--- src/rtl/op_input_ctrl.sv ---
// Button front end: synchronize, debounce, detect presses, auto-repeat direction keys,
// and issue at most one one-hot operation pulse per clock (confirm has highest priority).
module op_input_ctrl #(
  parameter int unsigned DEBOUNCE_CYCLES = 1000000,
  parameter int unsigned REPEAT_DELAY    = 50000000,
  parameter int unsigned REPEAT_PERIOD   = 15000000
) (
  input  logic       clk,
  input  logic       rst_n,
  input  logic [4:0] btn,
  output logic [4:0] operation,
  output logic [4:0] btn_level
);

  localparam int unsigned NB   = 5;
  localparam int unsigned DW   = (DEBOUNCE_CYCLES > 1) ? $clog2(DEBOUNCE_CYCLES) : 1;
  localparam int unsigned RMAX = (REPEAT_DELAY > REPEAT_PERIOD) ? REPEAT_DELAY : REPEAT_PERIOD;
  localparam int unsigned HW   = (RMAX > 1) ? $clog2(RMAX) : 1;

  logic [NB-1:0] sync1_q, sync1_d;
  logic [NB-1:0] sync2_q, sync2_d;
  logic [NB-1:0] stable_q, stable_d;
  logic [NB-1:0] stable_dly_q, stable_dly_d;
  logic [NB-1:0] pend_q, pend_d;
  logic [NB-1:0] op_q, op_d;
  logic [DW-1:0] db_cnt_q [NB];
  logic [DW-1:0] db_cnt_d [NB];
  logic [HW-1:0] hold_cnt_q [1:NB-1];
  logic [HW-1:0] hold_cnt_d [1:NB-1];
  logic [HW-1:0] hold_lim_c [1:NB-1];
  logic [NB-1:1] period_q, period_d;

  logic [NB-1:0] press_c;
  logic [NB-1:0] rep_c;
  logic [NB-1:0] issue_c;

  // Next-state: synchronizer, debounce, hold/repeat counters, pending set and issue.
  always_comb begin
    sync1_d      = btn;
    sync2_d      = sync1_q;
    stable_d     = stable_q;
    stable_dly_d = stable_q;
    press_c      = stable_q & ~stable_dly_q;
    rep_c        = '0;

    for (int i = 0; i < NB; i++) begin
      db_cnt_d[i] = db_cnt_q[i];
      if (sync2_q[i] == stable_q[i]) begin
        db_cnt_d[i] = '0;
      end else if (db_cnt_q[i] == DW'(DEBOUNCE_CYCLES - 1)) begin
        stable_d[i] = sync2_q[i];
        db_cnt_d[i] = '0;
      end else begin
        db_cnt_d[i] = db_cnt_q[i] + DW'(1);
      end
    end

    // Confirm (bit 0) never repeats; only direction keys have hold counters.
    for (int i = 1; i < NB; i++) begin
      hold_lim_c[i] = period_q[i] ? HW'(REPEAT_PERIOD - 1) : HW'(REPEAT_DELAY - 1);
      hold_cnt_d[i] = hold_cnt_q[i];
      period_d[i]   = period_q[i];
      if (!stable_q[i] || press_c[i]) begin
        hold_cnt_d[i] = '0;
        period_d[i]   = 1'b0;
      end else if (hold_cnt_q[i] == hold_lim_c[i]) begin
        rep_c[i]      = 1'b1;
        hold_cnt_d[i] = '0;
        period_d[i]   = 1'b1;
      end else begin
        hold_cnt_d[i] = hold_cnt_q[i] + HW'(1);
      end
    end

    // Lowest set bit wins; a same-cycle event on the issued bit re-arms it.
    issue_c = pend_q & (~pend_q + NB'(1));
    op_d    = issue_c;
    pend_d  = (pend_q & ~issue_c) | press_c | rep_c;
  end

  always_ff @(posedge clk or negedge rst_n) begin
    if (!rst_n) begin
      sync1_q      <= '0;
      sync2_q      <= '0;
      stable_q     <= '0;
      stable_dly_q <= '0;
      pend_q       <= '0;
      op_q         <= '0;
      period_q     <= '0;
      for (int i = 0; i < NB; i++) db_cnt_q[i] <= '0;
      for (int i = 1; i < NB; i++) hold_cnt_q[i] <= '0;
    end else begin
      sync1_q      <= sync1_d;
      sync2_q      <= sync2_d;
      stable_q     <= stable_d;
      stable_dly_q <= stable_dly_d;
      pend_q       <= pend_d;
      op_q         <= op_d;
      period_q     <= period_d;
      for (int i = 0; i < NB; i++) db_cnt_q[i] <= db_cnt_d[i];
      for (int i = 1; i < NB; i++) hold_cnt_q[i] <= hold_cnt_d[i];
    end
  end

  assign operation = op_q;
  assign btn_level = stable_q;

endmodule

--- config.mk ---
export PLATFORM = asap7
export DESIGN_NAME = op_input_ctrl
export DESIGN_NICKNAME = d
export VERILOG_FILES = /design/src/rtl/op_input_ctrl.sv
export SDC_FILE = /design/constraint.sdc
export NUM_CORES = 1
export LEC_CHECK = 0
export BUFFER_PORTS_ARGS = -buffer_cell BUFx2_ASAP7_75t_R
export CORE_ASPECT_RATIO = 0.6
export CORE_MARGIN = 1.5
export CORE_UTILIZATION = 26
export CORNER = TC
export CTS_BUF_LIST = BUFx4_ASAP7_75t_R
export DETAILED_ROUTE_END_ITERATION = 8
export HOLD_SLACK_MARGIN = 15.0
export SLEW_MARGIN = 30
export SYNTH_ARGS = -nofsm -noshare
export SYNTH_HDL_FRONTEND = slang
export SYNTH_SLANG_ARGS = --single-unit
--- constraint.sdc ---
# times in ps, capacitances in fF
create_clock -name clk -period 550 [get_ports clk]
set_input_delay 82.5 -clock clk [delete_from_list [all_inputs] [get_ports clk]]
set_output_delay 82.5 -clock clk [all_outputs]
set_load 2 [all_outputs]
--- asap7_excerpts/config.mk ---
# From asap7/config.mk (excerpt)
# A value set with ?= is a default, which the design's own settings replace.
export DONT_USE_CELLS          = *x1p*_ASAP7* *xp*_ASAP7*
export DONT_USE_CELLS          += SDF* ICG*
export IO_PLACER_H             ?= M4
export IO_PLACER_V             ?= M5
export PLACE_DENSITY ?= 0.60
export MIN_ROUTING_LAYER       ?= M2
export MIN_CLK_ROUTING_LAYER   ?= M4
export MAX_ROUTING_LAYER       ?= M7
--- asap7_excerpts/tech.lef ---
# From asap7/lef/asap7_tech_1x_201209.lef (excerpt)
LAYER M1
  TYPE ROUTING ;
  DIRECTION VERTICAL ;
  PITCH 0.036 ;
  WIDTH 0.018 ;
END M1
LAYER M2
  TYPE ROUTING ;
  DIRECTION HORIZONTAL ;
  WIDTH 0.018 ;
  PITCH 0.045 0.036 ;
END M2
LAYER M3
  TYPE ROUTING ;
  DIRECTION VERTICAL ;
  PITCH 0.036 ;
  WIDTH 0.018 ;
END M3
LAYER M4
  TYPE ROUTING ;
  DIRECTION HORIZONTAL ;
  PITCH 0.048 ;
  WIDTH 0.024 ;
END M4
LAYER M5
  TYPE ROUTING ;
  DIRECTION VERTICAL ;
  PITCH 0.048 ;
  WIDTH 0.024 ;
END M5
LAYER M6
  TYPE ROUTING ;
  DIRECTION HORIZONTAL ;
  PITCH 0.064 ;
  WIDTH 0.032 ;
END M6
LAYER M7
  TYPE ROUTING ;
  DIRECTION VERTICAL ;
  PITCH 0.064 ;
  WIDTH 0.032 ;
  TYPE ROUTING ;
  DIRECTION VERTICAL ;
END M7
# From asap7/lef/asap7sc7p5t_28_R_1x_220121a.lef (excerpt)
SITE asap7sc7p5t
  CLASS CORE ;
  SIZE 0.054 BY 0.270 ;
END asap7sc7p5t
--- asap7_excerpts/setRC.tcl ---
# From asap7/setRC.tcl (excerpt)
# kohm/um and fF/um, for estimates until the routed wires are extracted.
set_layer_rc -layer M2 -resistance 4.62311E-02 -capacitance 1.84542E-01
set_layer_rc -layer M3 -resistance 3.63251E-02 -capacitance 1.53955E-01
set_layer_rc -layer M4 -resistance 2.03083E-02 -capacitance 1.89434E-01
set_layer_rc -layer M5 -resistance 1.93005E-02 -capacitance 1.71593E-01
set_layer_rc -layer M6 -resistance 1.18619E-02 -capacitance 1.76146E-01
set_layer_rc -layer M7 -resistance 1.25311E-02 -capacitance 1.47030E-01
set_wire_rc -signal -resistance 3.23151E-02 -capacitance 1.73323E-01
set_wire_rc -clock -resistance 5.13971E-02 -capacitance 1.44549E-01
--- asap7_excerpts/cells.lib ---
/* Parts of the Liberty data used for synthesis and timing (excerpt, values as in the source).
   Cells: for some kinds of gate, the type with the most instances after synthesis of the first run.
   It also covers part of the worst setup path after synthesis of the first run. Some of that path's
   arcs have their delay table, with only the index points near the path's slews and loads. Of an
   arc's conditions, only those that set its delay on the path are kept. All files have the units
   and conditions of the first. Everything else is left out. */
/* asap7/lib/NLDM/asap7sc7p5t_INVBUF_RVT_TT_nldm_220122.lib.gz */
library (asap7sc7p5t_INVBUF_RVT_TT_nldm_211120) {
  delay_model : table_lookup;
  capacitive_load_unit (1,ff);
  leakage_power_unit : "1pW";
  time_unit : "1ps";
  voltage_unit : "1V";
  input_threshold_pct_fall : 50;
  input_threshold_pct_rise : 50;
  nom_temperature : 25;
  nom_voltage : 0.7;
  output_threshold_pct_fall : 50;
  output_threshold_pct_rise : 50;
  slew_lower_threshold_pct_fall : 10;
  slew_lower_threshold_pct_rise : 10;
  slew_upper_threshold_pct_fall : 90;
  slew_upper_threshold_pct_rise : 90;
  operating_conditions (PVT_0P7V_25C) {
    process : 1;
    temperature : 25;
    voltage : 0.7;
  }
  lu_table_template (delay_template_7x7_x1) {
    variable_1 : input_net_transition;
    variable_2 : total_output_net_capacitance;
  }
  cell (BUFx3_ASAP7_75t_R) {
    area : 0.08748;
    pin (Y) {
      direction : output;
      function : "A";
      max_capacitance : 92.16;
      timing () {
        related_pin : "A";
        timing_sense : positive_unate;
        timing_type : combinational;
        cell_fall (delay_template_7x7_x1) {
          index_1 ("10, 20, 40");
          index_2 ("1.44, 2.88, 5.76, 11.52");
          values ( \
            "18.3329, 20.5664, 24.3236, 30.9962", \
            "22.0225, 24.2364, 27.9728, 34.4761", \
            "28.2286, 30.5576, 34.4179, 41.1153" \
          );
        }
      }
    }
    pin (A) {
      direction : input;
      capacitance : 0.62959;
    }
  }
}
/* asap7/lib/NLDM/asap7sc7p5t_SEQ_RVT_TT_nldm_220123.lib */
library (asap7sc7p5t_SEQ_RVT_TT_nldm_220123) {
  lu_table_template (delay_template_7x7) {
    variable_1 : input_net_transition;
    variable_2 : total_output_net_capacitance;
  }
  cell (DFFASRHQNx1_ASAP7_75t_R) {
    area : 0.37908;
    leakage_power () {
      value : 288.555;
    }
    pin (QN) {
      direction : output;
      function : "IQN";
      max_capacitance : 46.08;
      timing () {
        related_pin : "CLK";
        timing_sense : non_unate;
        timing_type : rising_edge;
        cell_fall (delay_template_7x7) {
          index_1 ("5, 10, 20");
          index_2 ("1.44, 2.88, 5.76");
          values ( \
            "58.133, 67.2161, 80.6453", \
            "59.8579, 68.9454, 82.3745", \
            "63.2169, 72.3062, 85.7377" \
          );
        }
      }
    }
    pin (CLK) {
      direction : input;
      capacitance : 0.462899;
    }
    pin (D) {
      direction : input;
      capacitance : 0.561679;
    }
    pin (RESETN) {
      direction : input;
      capacitance : 0.73979;
    }
    pin (SETN) {
      direction : input;
      capacitance : 1.07945;
    }
    ff (IQN,IQNN) {
      clear : "!SETN";
      clocked_on : "CLK";
      next_state : "!D";
      preset : "!RESETN";
    }
  }
}
/* asap7/lib/NLDM/asap7sc7p5t_SIMPLE_RVT_TT_nldm_211120.lib.gz */
library (asap7sc7p5t_SIMPLE_RVT_TT_nldm_211120) {
  lu_table_template (delay_template_7x7_x1) {
    variable_1 : input_net_transition;
    variable_2 : total_output_net_capacitance;
  }
  cell (AND2x2_ASAP7_75t_R) {
    area : 0.08748;
    pin (Y) {
      direction : output;
      function : "(A * B)";
      max_capacitance : 92.16;
      timing () {
        related_pin : "B";
        timing_sense : positive_unate;
        timing_type : combinational;
        cell_rise (delay_template_7x7_x1) {
          index_1 ("5, 10");
          index_2 ("1.44, 2.88, 5.76");
          values ( \
            "19.3874, 22.9997, 29.2926", \
            "21.042, 24.6474, 30.9179" \
          );
        }
      }
    }
    pin (A) {
      direction : input;
      capacitance : 0.483326;
    }
    pin (B) {
      direction : input;
      capacitance : 0.526322;
    }
  }
  cell (AND3x1_ASAP7_75t_R) {
    area : 0.08748;
    leakage_power () {
      value : 100.76;
    }
    pin (Y) {
      direction : output;
      function : "(A * B * C)";
      max_capacitance : 46.08;
    }
    pin (A) {
      direction : input;
      capacitance : 0.589755;
    }
    pin (B) {
      direction : input;
      capacitance : 0.553015;
    }
    pin (C) {
      direction : input;
      capacitance : 0.55229;
    }
  }
  cell (NAND2x1_ASAP7_75t_R) {
    area : 0.08748;
    leakage_power () {
      value : 91.2355;
    }
    pin (Y) {
      direction : output;
      function : "(!A) + (!B)";
      max_capacitance : 46.08;
    }
    pin (A) {
      direction : input;
      capacitance : 0.990183;
    }
    pin (B) {
      direction : input;
      capacitance : 0.990331;
    }
  }
  cell (OR3x1_ASAP7_75t_R) {
    area : 0.08748;
    leakage_power () {
      value : 98.7865;
    }
    pin (Y) {
      direction : output;
      function : "(A) + (B) + (C)";
      max_capacitance : 46.08;
    }
    pin (A) {
      direction : input;
      capacitance : 0.591509;
    }
    pin (B) {
      direction : input;
      capacitance : 0.553062;
    }
    pin (C) {
      direction : input;
      capacitance : 0.553348;
    }
  }
  cell (OR5x1_ASAP7_75t_R) {
    area : 0.11664;
    pin (Y) {
      direction : output;
      function : "(A) + (B) + (C) + (D) + (E)";
      max_capacitance : 46.08;
      timing () {
        related_pin : "E";
        timing_sense : positive_unate;
        timing_type : combinational;
        cell_fall (delay_template_7x7_x1) {
          index_1 ("20, 40, 80, 160");
          index_2 ("0.72, 1.44");
          values ( \
            "48.4148, 52.9409", \
            "51.6454, 56.1852", \
            "56.4926, 61.1164", \
            "62.7173, 67.5539" \
          );
        }
      }
    }
    pin (A) {
      direction : input;
      capacitance : 0.516661;
    }
    pin (B) {
      direction : input;
      capacitance : 0.469667;
    }
    pin (C) {
      direction : input;
      capacitance : 0.468006;
    }
    pin (D) {
      direction : input;
      capacitance : 0.468636;
    }
    pin (E) {
      direction : input;
      capacitance : 0.505944;
    }
  }
  cell (XOR2x2_ASAP7_75t_R) {
    area : 0.16038;
    pin (Y) {
      direction : output;
      function : "(A * !B) + (!A * B)";
      max_capacitance : 92.16;
      timing () {
        related_pin : "B";
        timing_sense : negative_unate;
        timing_type : combinational;
        when : "A";
        cell_rise (delay_template_7x7_x1) {
          index_1 ("10, 20, 40");
          index_2 ("1.44, 2.88");
          values ( \
            "34.2749, 38.0655", \
            "37.7394, 41.5295", \
            "43.6157, 47.4716" \
          );
        }
      }
    }
    pin (A) {
      direction : input;
      capacitance : 0.920837;
    }
    pin (B) {
      direction : input;
      capacitance : 0.972031;
    }
  }
}
The excerpt's cells in the synthesized netlist of the first run --
Instances and area:
- DFFASRHQNx1 | number 238, total area 90.221 um2
- AND3x1 | number 138, total area 12.072 um2
- NAND2x1 | number 134, total area 11.722 um2
- OR3x1 | number 91, total area 7.961 um2
- AND2x2 | number 53, total area 4.636 um2
- XOR2x2 | number 37, total area 5.934 um2
- OR5x1 | number 34, total area 3.966 um2
- BUFx3 | number 4, total area 0.350 um2
- types not in the excerpt (24) | number 358, total area 32.615 um2
- total | number 1087, total area 169.478 um2

Worst setup path after synthesis of the first run, arc by arc --
No wires, ideal clock.
Launch: path type register to register, launch clock arrival 0.0 ps
Arcs:
- DFFASRHQNx1 | arc CLK to QN, transitions rise to fall, slew at the input 0.0 ps, output load 3.45 fF, arc delay 68.1 ps, arrival at the output 68.1 ps
- OR5x1 | arc E to Y, transitions fall to fall, slew at the input 41.8 ps, output load 0.63 fF, arc delay 51.3 ps, arrival at the output 119.4 ps
- BUFx3 | arc A to Y, transitions fall to fall, slew at the input 15.5 ps, output load 4.76 fF, arc delay 25.0 ps, arrival at the output 144.5 ps
- OR4x1 | arc C to Y, transitions fall to fall, slew at the input 15.4 ps, output load 0.63 fF, arc delay 37.6 ps, arrival at the output 182.1 ps
- BUFx3 | arc A to Y, transitions fall to fall, slew at the input 13.8 ps, output load 5.41 fF, arc delay 25.3 ps, arrival at the output 207.3 ps
- OR3x1 | arc A to Y, transitions fall to fall, slew at the input 16.8 ps, output load 0.63 fF, arc delay 28.3 ps, arrival at the output 235.6 ps
- BUFx3 | arc A to Y, transitions fall to fall, slew at the input 11.4 ps, output load 6.23 fF, arc delay 25.4 ps, arrival at the output 261.0 ps
- XOR2x2 | arc B to Y, transitions fall to rise, slew at the input 18.5 ps, output load 0.53 fF, arc delay 34.8 ps, arrival at the output 295.8 ps
- AND2x2 | arc B to Y, transitions rise to rise, slew at the input 9.3 ps, output load 0.56 fF, arc delay 18.6 ps, arrival at the output 314.4 ps
End of the path: arrival time 314.4 ps, data required time 531.2 ps, setup slack 216.8 ps

==> run_results.csv, run 1 <==
group,metric,value,unit
place,placed_area,184,µm²
drt,postRouteAntennaNets,0,
clocking,cts_setup_buffers,0,
sta,fin_setup_tns,0,ps
grt,grt_max_degree,143,
worst_setup_path,worst-setup-path-type,"reg -> reg",
place,place.port_buffers,16,
logic_synthesis,synth_area_leader_cell,"DFFASRHQNx1",
min_path,hold_path.class,"in -> async",
final_layout,fin_area,193,µm²
drt,routedWlPerCell,1.91,µm
pwr,p_leak,124,nW
grt,grt_util_all_layers,4.37,%
worst_setup_path,crit_buf_inv,0,
worst_setup_path,worstSetupStartpointType,"flip-flop",
logic_synthesis,ys_ff_latch,238,
pwr,internal_power,0.479,mW
clocking,cts_tree,"built",
clocking,path_clk_slew,18,ps
final_layout,utilization,30.1,%
worst_setup_path,endpoint_kind,"flip-flop",
sta,tightest_slew,188,ps
die,dieArea,819,µm²
logic_synthesis,yosysTopAreaCellShare,53.2,%
worst_setup_path,cp_slowest_stage_delay,77,ps
clocking,clkLatencyLatePin,97,ps
logic_synthesis,netlist_area,169,µm²
worst_setup_path,critPathTopFamily,"simple AND/OR/NAND/NOR gates",
final_layout,syn2layout_area_growth,13.7,%
drt,drt_iter0_markers,326,
grt,grt_overflow,0,
clocking,cts.sinks,238,
pwr,p_sw_share,30.8,%
logic_synthesis,ys_dominant_reg_cell,"DFFASRHQNx1",
sta,setup_viol,0,
logic_synthesis,synth_cells,1087,
grt,grt_pass1_wl,4.84,mm
logic_synthesis,ys_top_cells_by_area,"DFFASRHQNx1 (53%), AND3x1 (7.1%), NAND2x1 (6.9%), OR3x1 (4.7%), OR4x1 (4.5%)",
die,die_x,36.0,µm
logic_synthesis,synth_cell_types,32,
sta,final-max-slew-violation-count,0,
pwr,pwr-share-clk,52.1,%
drt,drc,0,
clocking,cts_resized,0,
flow_run,cap_violations,0,
pwr,ir_worst_vdd,1.01,mV
pwr,finalPower,0.693,mW
worst_setup_path,crit_required,629,ps
logic_synthesis,async_reset_ff_share,100,%
die,core.rowCount,72,
clocking,cts_root_buffer,"BUFx4",
drt,dr.pass1.iters,4,
worst_setup_path,crit_path_max_fanout,9,
logic_synthesis,syn_avg_cell_area,0.156,µm²
pwr,powerDensity,3600,nW/µm²
logic_synthesis,yosysWarnings,1,
place,dp_hpwl,2.03,mm
sta,clock.fmax,2720,MHz
drt,vias_per_cell,7.09,
sta,slew_headroom,41.4,%
final_layout,drive_above_1_share,20.2,%
worst_setup_path,crit_chain,"OR5x1 > OR4x1 > OR3x1 > XOR2x2 > AND2x2",
grt,first_global_vias,9749,
final_layout,finalNonFillerCells,1575,
die,dieHeight,22.8,µm
run_status,status,"finished, final reports clean",
logic_synthesis,synth_seq_area_share,53.2,%
place,dpl.cell_count,1494,
pwr,p_sw,0.214,mW
sta,fin_crit_sh,66.9,%
worst_setup_path,crit_slowest_cell,"DFFASRHQNx1",
sta,hold_violations,0,
final_layout,diodes,0,
pwr,combPwrFrac,5.7,%
final_layout,nets,1383,
sta,rsz0062_at_grt,"no",
sta,fin_crit,368,ps
clocking,htree_num_levels,2,
drt,routed_wl,3.02,mm
clocking,cts_buffer_depth,3,
worst_setup_path,crit_arrival,448,ps
pwr,seq_power_share,42.2,%
clocking,cts_hold_buf,13,
sta,fin_skew,7.54,ps
place,gp_congestion,0.549,
drt,vias,11162,
clocking,numCtsBuffers,41,
die,io_pins,17,
die,fp.coreArea,640,µm²
die,start_util,26.5,%
==> sequential cells by signal, indices dropped and copies added, names as in the netlist <==
signal        flops
period_q          4
db_cnt_q        100
btn_level         5
sync1_q           5
operation         5
stable_dly_q      5
pend_q            5
hold_cnt_q      104
sync2_q           5
==> per-layer routing <==
metal	wire length, µm	vias to the layer above	GRT usage, %
M4	226	73	1.21
M3	1230	444	7.01
M7	0	-	0
M6	0	0	0
M1	-	4141	-
M5	67	0	0.898
M2	1500	6504	12.5
==> logic make-up (layout without fill, tap and decap cells) <==
logic type | after synthesis | in the layout | share of synthesized area [%]
AO/OA/AOI/OAI | 88 | 88 | 6.13
XOR/XNOR | 46 | 46 | 4.35
buffers and inverters | 103 | 173 | 3.23
flip-flops | 238 | 238 | 53.2
other | 1 | 238 | 0.0258
AND/OR/NAND/NOR | 611 | 611 | 33.0
==> power by group through the flow <==
stage | Clock [mW] | Sequential [mW] | Combinational, mW
2_1_floorplan | 0 | 0.300 | 0.0225
3_3_place_gp | 0 | 0.300 | 0.0344
3_5_place_dp | 0 | 0.301 | 0.0346
4_1_cts | 0.370 | 0.293 | 0.0363
5_1_grt | 0.391 | 0.292 | 0.0427
6_report | 0.361 | 0.293 | 0.0392
==> tightest hold or removal path: cells and delay by family <==
kind,cells,cell delay [ps]
buffers and inverters,3,66
==> metrics by stage <==
step | setup slack, ps | hold WS, ps
floorplan | 217 | 46.6
CTS | 183 | 15.3
finish | 182 | 24.6
detailed placement | 185 | 47.2
global placement | 191 | 47.3
global route | 171 | 19.1
==> synth_stat cells (9+ instances only) <==
cell           n
AND2x2        53
AND3x1       138
AND4x1        13
BUFx2         24
DFFASRHQNx1  238
INVx1         74
NAND2x1      134
NOR2x1        16
OA211x2       13
OA21x2        14
OAI21x1       47
OR2x2         50
OR3x1         91
OR4x1         75
OR5x1         34
XNOR2x2        9
XOR2x2        37
==> placed cells by master, fill, tap and decap left out, types with 2 or more instances in the layout <==
master / count
AO21x1: 3
XOR2x2: 37
XNOR2x2: 9
OA21x2: 14
INVx1: 74
OR2x2: 50
NOR3x1: 2
OR4x1: 75
BUFx2: 32
INVx2: 5
DFFASRHQNx1: 238
AND3x2: 3
NOR2x1: 16
AND4x1: 13
AND5x1: 2
BUFx4: 55
OR5x1: 34
AND3x1: 138
AND2x2: 53
TIEHIx1: 238
OR3x1: 91
OAI21x1: 47
NAND2x1: 134
OA211x2: 13
BUFx16f: 2
AOI21x1: 4
==> path summary, 6_finish.rpt <==
path / from / endpoint / slack (ps) / depth (start not counted)
min reg2reg: sync1_q[3]$_DFF_PN0_ / sync2_q[3]$_DFF_PN0_ / 47 / 1
max in group asynchronous: rst_n / stable_dly_q[4]$_DFF_PN0_ / 413 / 4
min: rst_n / hold_cnt_q[66]$_DFF_PN0_ / 25 / 3
min in group clk: btn[0] / sync1_q[0]$_DFF_PN0_ / 37 / 4
max: hold_cnt_q[78]$_DFF_PN0_ / hold_cnt_q[100]$_DFF_PN0_ / 182 / 5
max reg2reg: hold_cnt_q[78]$_DFF_PN0_ / hold_cnt_q[100]$_DFF_PN0_ / 182 / 5
==> cell type report <==
cell class,count,area [µm²]
inverters,74,3.24
multi-input cells,745,73.7
well taps,181,5.28
flip-flops and latches,238,90.2
repair buffers,38,3.85
tie cells,238,10.4
clock inverters,6,0.365
fillers,2860,448
clock buffers,55,5.61
No activity file was read; power rests on OpenSTA's default activity.
==> run 2: changes to the inputs <==
==> constraint.sdc (replaced) <==
# times in ps, capacitances in fF
create_clock -name clk -period 350 [get_ports clk]
set_input_delay 52.5 -clock clk [delete_from_list [all_inputs] [get_ports clk]]
set_output_delay 52.5 -clock clk [all_outputs]
set_load 2 [all_outputs]
==> run 2 against run 1 <==
Against the previous run:
- clock power is 61% higher
- cell count up 3.6%
- highest routed layer is now M6
- critical path type unchanged
- first-iteration DRC count down 1.8%
- maximum frequency grew 7.9%
==> run_results.csv, run 2 (synthesized netlist as in run 1, its figures left out) <==
group,metric,value,unit
run_status,status,"finished, final reports clean",
final_layout,finalNonFillerCells,1632,
clocking,cts_tree,"built",
grt,grt_max_degree,59,
die,die_x,36.0,µm
final_layout,largest_register,"hold_cnt_q",
worst_setup_path,endpoint_kind,"flip-flop",
drt,dr.pass1.iters,4,
pwr,seq_power_share,41.5,%
drt,drt_iter0_markers,320,
min_path,hold_path.class,"in -> async",
final_layout,syn2layout_area_growth,16.3,%
sta,hold_violations,0,
pwr,p_leak,134,nW
sta,final-max-slew-violation-count,0,
clocking,numCtsBuffers,41,
worst_setup_path,crit_path_max_fanout,10,
worst_setup_path,worst-setup-path-type,"reg -> reg",
final_layout,diodes,0,
clocking,htree_num_levels,2,
place,dp_hpwl,2.19,mm
drt,vias_per_cell,7.00,
sta,tightest_slew,185,ps
clocking,cts_root_buffer,"BUFx4",
final_layout,nets,1439,
die,fp.coreArea,640,µm²
die,start_util,26.5,%
sta,fin_setup_tns,0,ps
sta,clock.fmax,2930,MHz
drt,vias,11417,
pwr,powerDensity,5590,nW/µm²
drt,postRouteAntennaNets,0,
drt,routed_wl,3.14,mm
pwr,ir_worst_vdd,1.55,mV
pwr,finalPower,1.10,mW
clocking,cts.sinks,238,
place,dpl.cell_count,1545,
worst_setup_path,worstSetupStartpointType,"flip-flop",
final_layout,utilization,30.8,%
pwr,p_sw_share,30.4,%
place,gp_congestion,0.554,
final_layout,most-common-layout-cells,"DFFASRHQNx1 (238), TIEHIx1 (238), AND3x1 (138)",
drt,wl_m2,1.54,mm
flow_run,cap_violations,0,
sta,fin_crit_sh,97.5,%
die,dieArea,819,µm²
place,place.port_buffers,16,
drt,wl_m4,284,µm
worst_setup_path,reg2reg_slack,9,ps
drt,routedWlPerCell,1.93,µm
die,io_pins,17,
grt,grt_pass1_wl,5.02,mm
sta,fin_skew,9.57,ps
final_layout,largest_reg_flops,104,
worst_setup_path,crit_arrival,418,ps
die,core.rowCount,72,
sta,rsz0062_at_grt,"no",
drt,dr_wl_m3,1.25,mm
clocking,path_clk_slew,18,ps
grt,grt_overflow,0,
pwr,pwr-share-clk,52.6,%
sta,setup_viol,0,
sta,slew_headroom,42.1,%
grt,first_global_vias,10124,
drt,drc,0,
final_layout,drive_above_1_share,23.4,%
sta,fin_crit,341,ps
clocking,clkLatencyLatePin,97,ps
pwr,combPwrFrac,5.9,%
pwr,internal_power,0.767,mW
pwr,p_sw,0.335,mW
final_layout,reg_top3,"hold_cnt_q (104), db_cnt_q (100)",
clocking,cts_buffer_depth,3,
grt,grt_util_all_layers,4.55,%
die,dieHeight,22.8,µm
worst_setup_path,crit_required,427,ps
run 2: changes by cell type in the layout (fill, tap and decap cells not counted), sizes merged:
cell,before,now
BUF,93,152
INV,80,78
run 2: final timing paths:
check,endpoint,cells after the start,from
worst max register to register,hold_cnt_q[23]$_DFF_PN0_,5,hold_cnt_q[3]$_DFF_PN0_
worst min-delay path,db_cnt_q[89]$_DFF_PN0_,5,rst_n
worst min register to register,sync2_q[0]$_DFF_PN0_,1,sync1_q[0]$_DFF_PN0_
min in group clk,sync1_q[1]$_DFF_PN0_,5,btn[1]
worst max-delay path,hold_cnt_q[23]$_DFF_PN0_,5,hold_cnt_q[3]$_DFF_PN0_
max in group asynchronous,period_q[2]$_DFFE_PN0P_,5,rst_n
run 2: layer usage:
layer | global-route usage (%) | vias to the layer above | part of all wire, %
M4 | 1.43 | 74 | 9.0
M1 | - | 4254 | -
M3 | 7.17 | 565 | 40
M5 | 0.848 | 2 | 2.0
M2 | 13.1 | 6522 | 49
M6 | 0 | 0 | 0.064
M7 | 0 | - | 0
run 2: timing repair:
action,4_1_cts,5_1_grt
setup endpoints to repair,1,4
setup buffers,0,1
resized for setup,1,0
endpoints found under the hold margin,93,0
hold buffers,24,0
pin swaps,0,1
run 2: cell type report:
type                    instances  area, µm²
clock inverters                 4      0.248
flip-flops and latches        238       90.2
multi-input cells             745       73.7
clock buffers                  58       5.92
well taps                     181       5.28
tie cells                     238       10.4
fillers                      2891        443
repair buffers                 94       8.06
inverters                      74       3.24
run 2: critical path: stages, from the launching register on:
cell         delay [ps]
DFFASRHQNx1          69
OR5x1                67
OR5x2                80
OR3x1                46
XOR2x2               38
AND2x2               19
run 2: per-stage QoR:
stage / hold slack, ps / worst slack, ps / area, µm²
floorplan: 31.3 / 16.8 / 180
global placement: 47.3 / 9.22 / 189
detailed placement: 47.0 / 3.29 / 189
CTS: 17.7 / 5.04 / 197
global route: 15.7 / 1.85 / 197
finish: 19.9 / 8.79 / 197
run 2: power by group through the flow:
stage	logic (mW)	registers, mW	clock network (mW)
2_1_floorplan	0.0353	0.471	0
4_1_cts	0.0650	0.458	0.591
3_3_place_gp	0.0596	0.470	0
5_1_grt	0.0703	0.458	0.623
3_5_place_dp	0.0601	0.470	0
6_report	0.0650	0.458	0.580
==> run 3: changes to the inputs <==
--- a/config.mk
+++ b/config.mk
@@ -5,12 +5,12 @@
 export SDC_FILE = /design/constraint.sdc
 export NUM_CORES = 1
 export LEC_CHECK = 0
-export BUFFER_PORTS_ARGS = -buffer_cell BUFx2_ASAP7_75t_R
+export BUFFER_PORTS_ARGS = -buffer_cell BUFx4_ASAP7_75t_R
 export CORE_ASPECT_RATIO = 0.6
 export CORE_MARGIN = 1.5
 export CORE_UTILIZATION = 26
 export CORNER = TC
-export CTS_BUF_LIST = BUFx4_ASAP7_75t_R
+export CTS_BUF_LIST = BUFx2_ASAP7_75t_R
 export DETAILED_ROUTE_END_ITERATION = 8
 export HOLD_SLACK_MARGIN = 15.0
 export SLEW_MARGIN = 30
==> run 3 against run 2 <==
Against the previous run:
- register-to-register slack lost 5 ps
- first-iteration DRC count fell by 14%
- core utilization decreased by 0.071 points
- maximum frequency fell by 1.4%
- critical endpoint is now hold_cnt_q[19]$_DFF_PN0_
- count of clock-buffer cells in the layout decreased by 2
==> run_results.csv, run 3 (synthesized netlist as in run 1, its figures left out) <==
group,metric,value,unit
sta,hold_ws,32.2,ps
sta,rsz0062_at_grt,"no",
drt,drc,0,
drt,routedWlPerCell,1.89,µm
place,gp_congestion,0.549,
grt,grt_max_degree,70,
sta,fin_skew,11.3,ps
worst_setup_path,crit_buf_inv,0,
final_layout,syn2layout_area_growth,16.0,%
sta,slew_headroom,42.2,%
run_status,status,"finished, final reports clean",
worst_setup_path,crit_required,428,ps
final_layout,reg_top3,"hold_cnt_q (104), db_cnt_q (100)",
grt,first_global_vias,10105,
final_layout,drive_above_1_share,24.2,%
clocking,cts_setup_buffers,0,
worst_setup_path,crit_arrival,424,ps
die,dieArea,819,µm²
clocking,cts.sinks,238,
sta,fin_crit,346,ps
drt,postRouteAntennaNets,0,
sta,final-max-slew-violation-count,0,
die,core.rowCount,72,
worst_setup_path,crit_path_max_fanout,10,
pwr,ir_worst_vdd,1.40,mV
sta,tightest_slew,185,ps
drt,wl_m2,1.47,mm
clocking,cts_buffer_depth,3,
die,fp.coreArea,640,µm²
drt,dr.pass1.iters,4,
final_layout,nets,1444,
grt,grt_pass1_wl,5.03,mm
worst_setup_path,critPathTopFamily,"simple AND/OR/NAND/NOR gates",
drt,drt_iter0_markers,275,
final_layout,largest_reg_flops,104,
min_path,hold_path.class,"in -> async",
worst_setup_path,endpoint_kind,"flip-flop",
place,place.port_buffers,16,
clocking,numCtsBuffers,41,
sta,clock.fmax,2890,MHz
drt,vias,11471,
drt,vias_per_cell,6.96,
clocking,clkLatencyLatePin,102,ps
final_layout,most-common-layout-cells,"DFFASRHQNx1 (238), TIEHIx1 (238), AND3x1 (138)",
drt,dr_wl_m3,1.28,mm
flow_run,cap_violations,0,
die,dieHeight,22.8,µm
drt,routed_wl,3.12,mm
worst_setup_path,cp_slowest_stage_delay,80,ps
pwr,powerDensity,5070,nW/µm²
place,dp_hpwl,2.16,mm
die,start_util,26.5,%
sta,fin_crit_sh,98.8,%
clocking,htree_num_levels,2,
clocking,cts_root_buffer,"BUFx2",
clocking,path_clk_slew,28,ps
pwr,p_leak,132,nW
final_layout,largest_register,"hold_cnt_q",
die,io_pins,17,
sta,fin_setup_tns,0,ps
worst_setup_path,worst-setup-path-type,"reg -> reg",
clocking,cts_tree,"built",
grt,grt_overflow,0,
sta,hold_violations,0,
final_layout,diodes,0,
worst_setup_path,crit_slowest_cell,"OR5x2",
sta,setup_viol,0,
worst_setup_path,worstSetupStartpointType,"flip-flop",
worst_setup_path,crit_chain,"OR5x1 > OR5x2 > OR4x1 > NAND2x1 > OA211x2",
final_layout,nFillCells,2867,
grt,grt_util_all_layers,4.53,%
die,die_x,36.0,µm
drt,wl_m4,301,µm
## run 3: area by class of cell
class	count	area, µm²	share of cell area [%]
clock buffer	56	4.08	2.08
clock inverter	17	1.01	0.512
inverter	74	3.24	1.65
multi-input combinational	745	73.7	37.5
sequential	238	90.2	45.9
tap	181	5.28	2.68
tie	238	10.4	5.29
timing repair buffer	99	8.69	4.42
## run 3: per-layer routing
layer  global-route usage [%]  vias up  share of wire, %
M1                          -     4275                 -
M2                       12.6     6558                47
M3                       7.30      567                41
M4                       1.59       71               9.6
M5                      0.912        0               2.2
M6                          0        0                 0
M7                          0        -                 0
## run 3: where the power goes
| part | leakage, nW | internal [mW] | switching [mW] | total [mW] |
|---|---|---|---|---|
| clock | 4.72 | 0.169 | 0.306 | 0.475 |
| combinational | 93.4 | 0.0193 | 0.0465 | 0.0659 |
| sequential | 33.9 | 0.450 | 0.00510 | 0.455 |
| total | 132 | 0.639 | 0.358 | 0.996 |
## run 3: stage by stage
step                      power (mW)  cells  utilization (%)  worst slack [ps]  instance area, µm²
after global placement         0.530   1546             29.6              9.17                 189
after CTS                       1.01   1642             30.6              3.51                 196
final                          0.996   1648             30.7              4.08                 197
after detailed placement       0.531   1546             29.6              4.30                 189
after global routing            1.05   1648             30.7              1.30                 197
after floorplan                0.507   1324                -              16.8                 180
## run 3: worst reg2reg max path, delay by kind of cell (launching register included)
kind,cells,stage delay (ps)
AND/OR/NAND/NOR,4,221
flip-flops,1,74
AO/OA/AOI/OAI,1,29
## run 3: path summary, 6_finish.rpt
check	depth (start not counted)	slack (ps)	start	endpoint
min in group clk	6	39	btn[4]	sync1_q[4]$_DFF_PN0_
worst min-delay path	5	32	rst_n	db_cnt_q[94]$_DFF_PN0_
worst min register to register	1	41	sync1_q[3]$_DFF_PN0_	sync2_q[3]$_DFF_PN0_
max in group asynchronous	6	153	rst_n	operation[1]$_DFF_PN0_
worst max-delay path	5	4	hold_cnt_q[2]$_DFF_PN0_	hold_cnt_q[19]$_DFF_PN0_
worst max register to register	5	4	hold_cnt_q[2]$_DFF_PN0_	hold_cnt_q[19]$_DFF_PN0_
## run 3: timing repair
item | CTS | global route
resized for setup | 1 | 0
cloned | 0 | 0
endpoints found under the setup margin | 1 | 1
pin swaps | 0 | 1
hold buffers | 23 | 6
endpoints found under the hold margin | 243 | 7
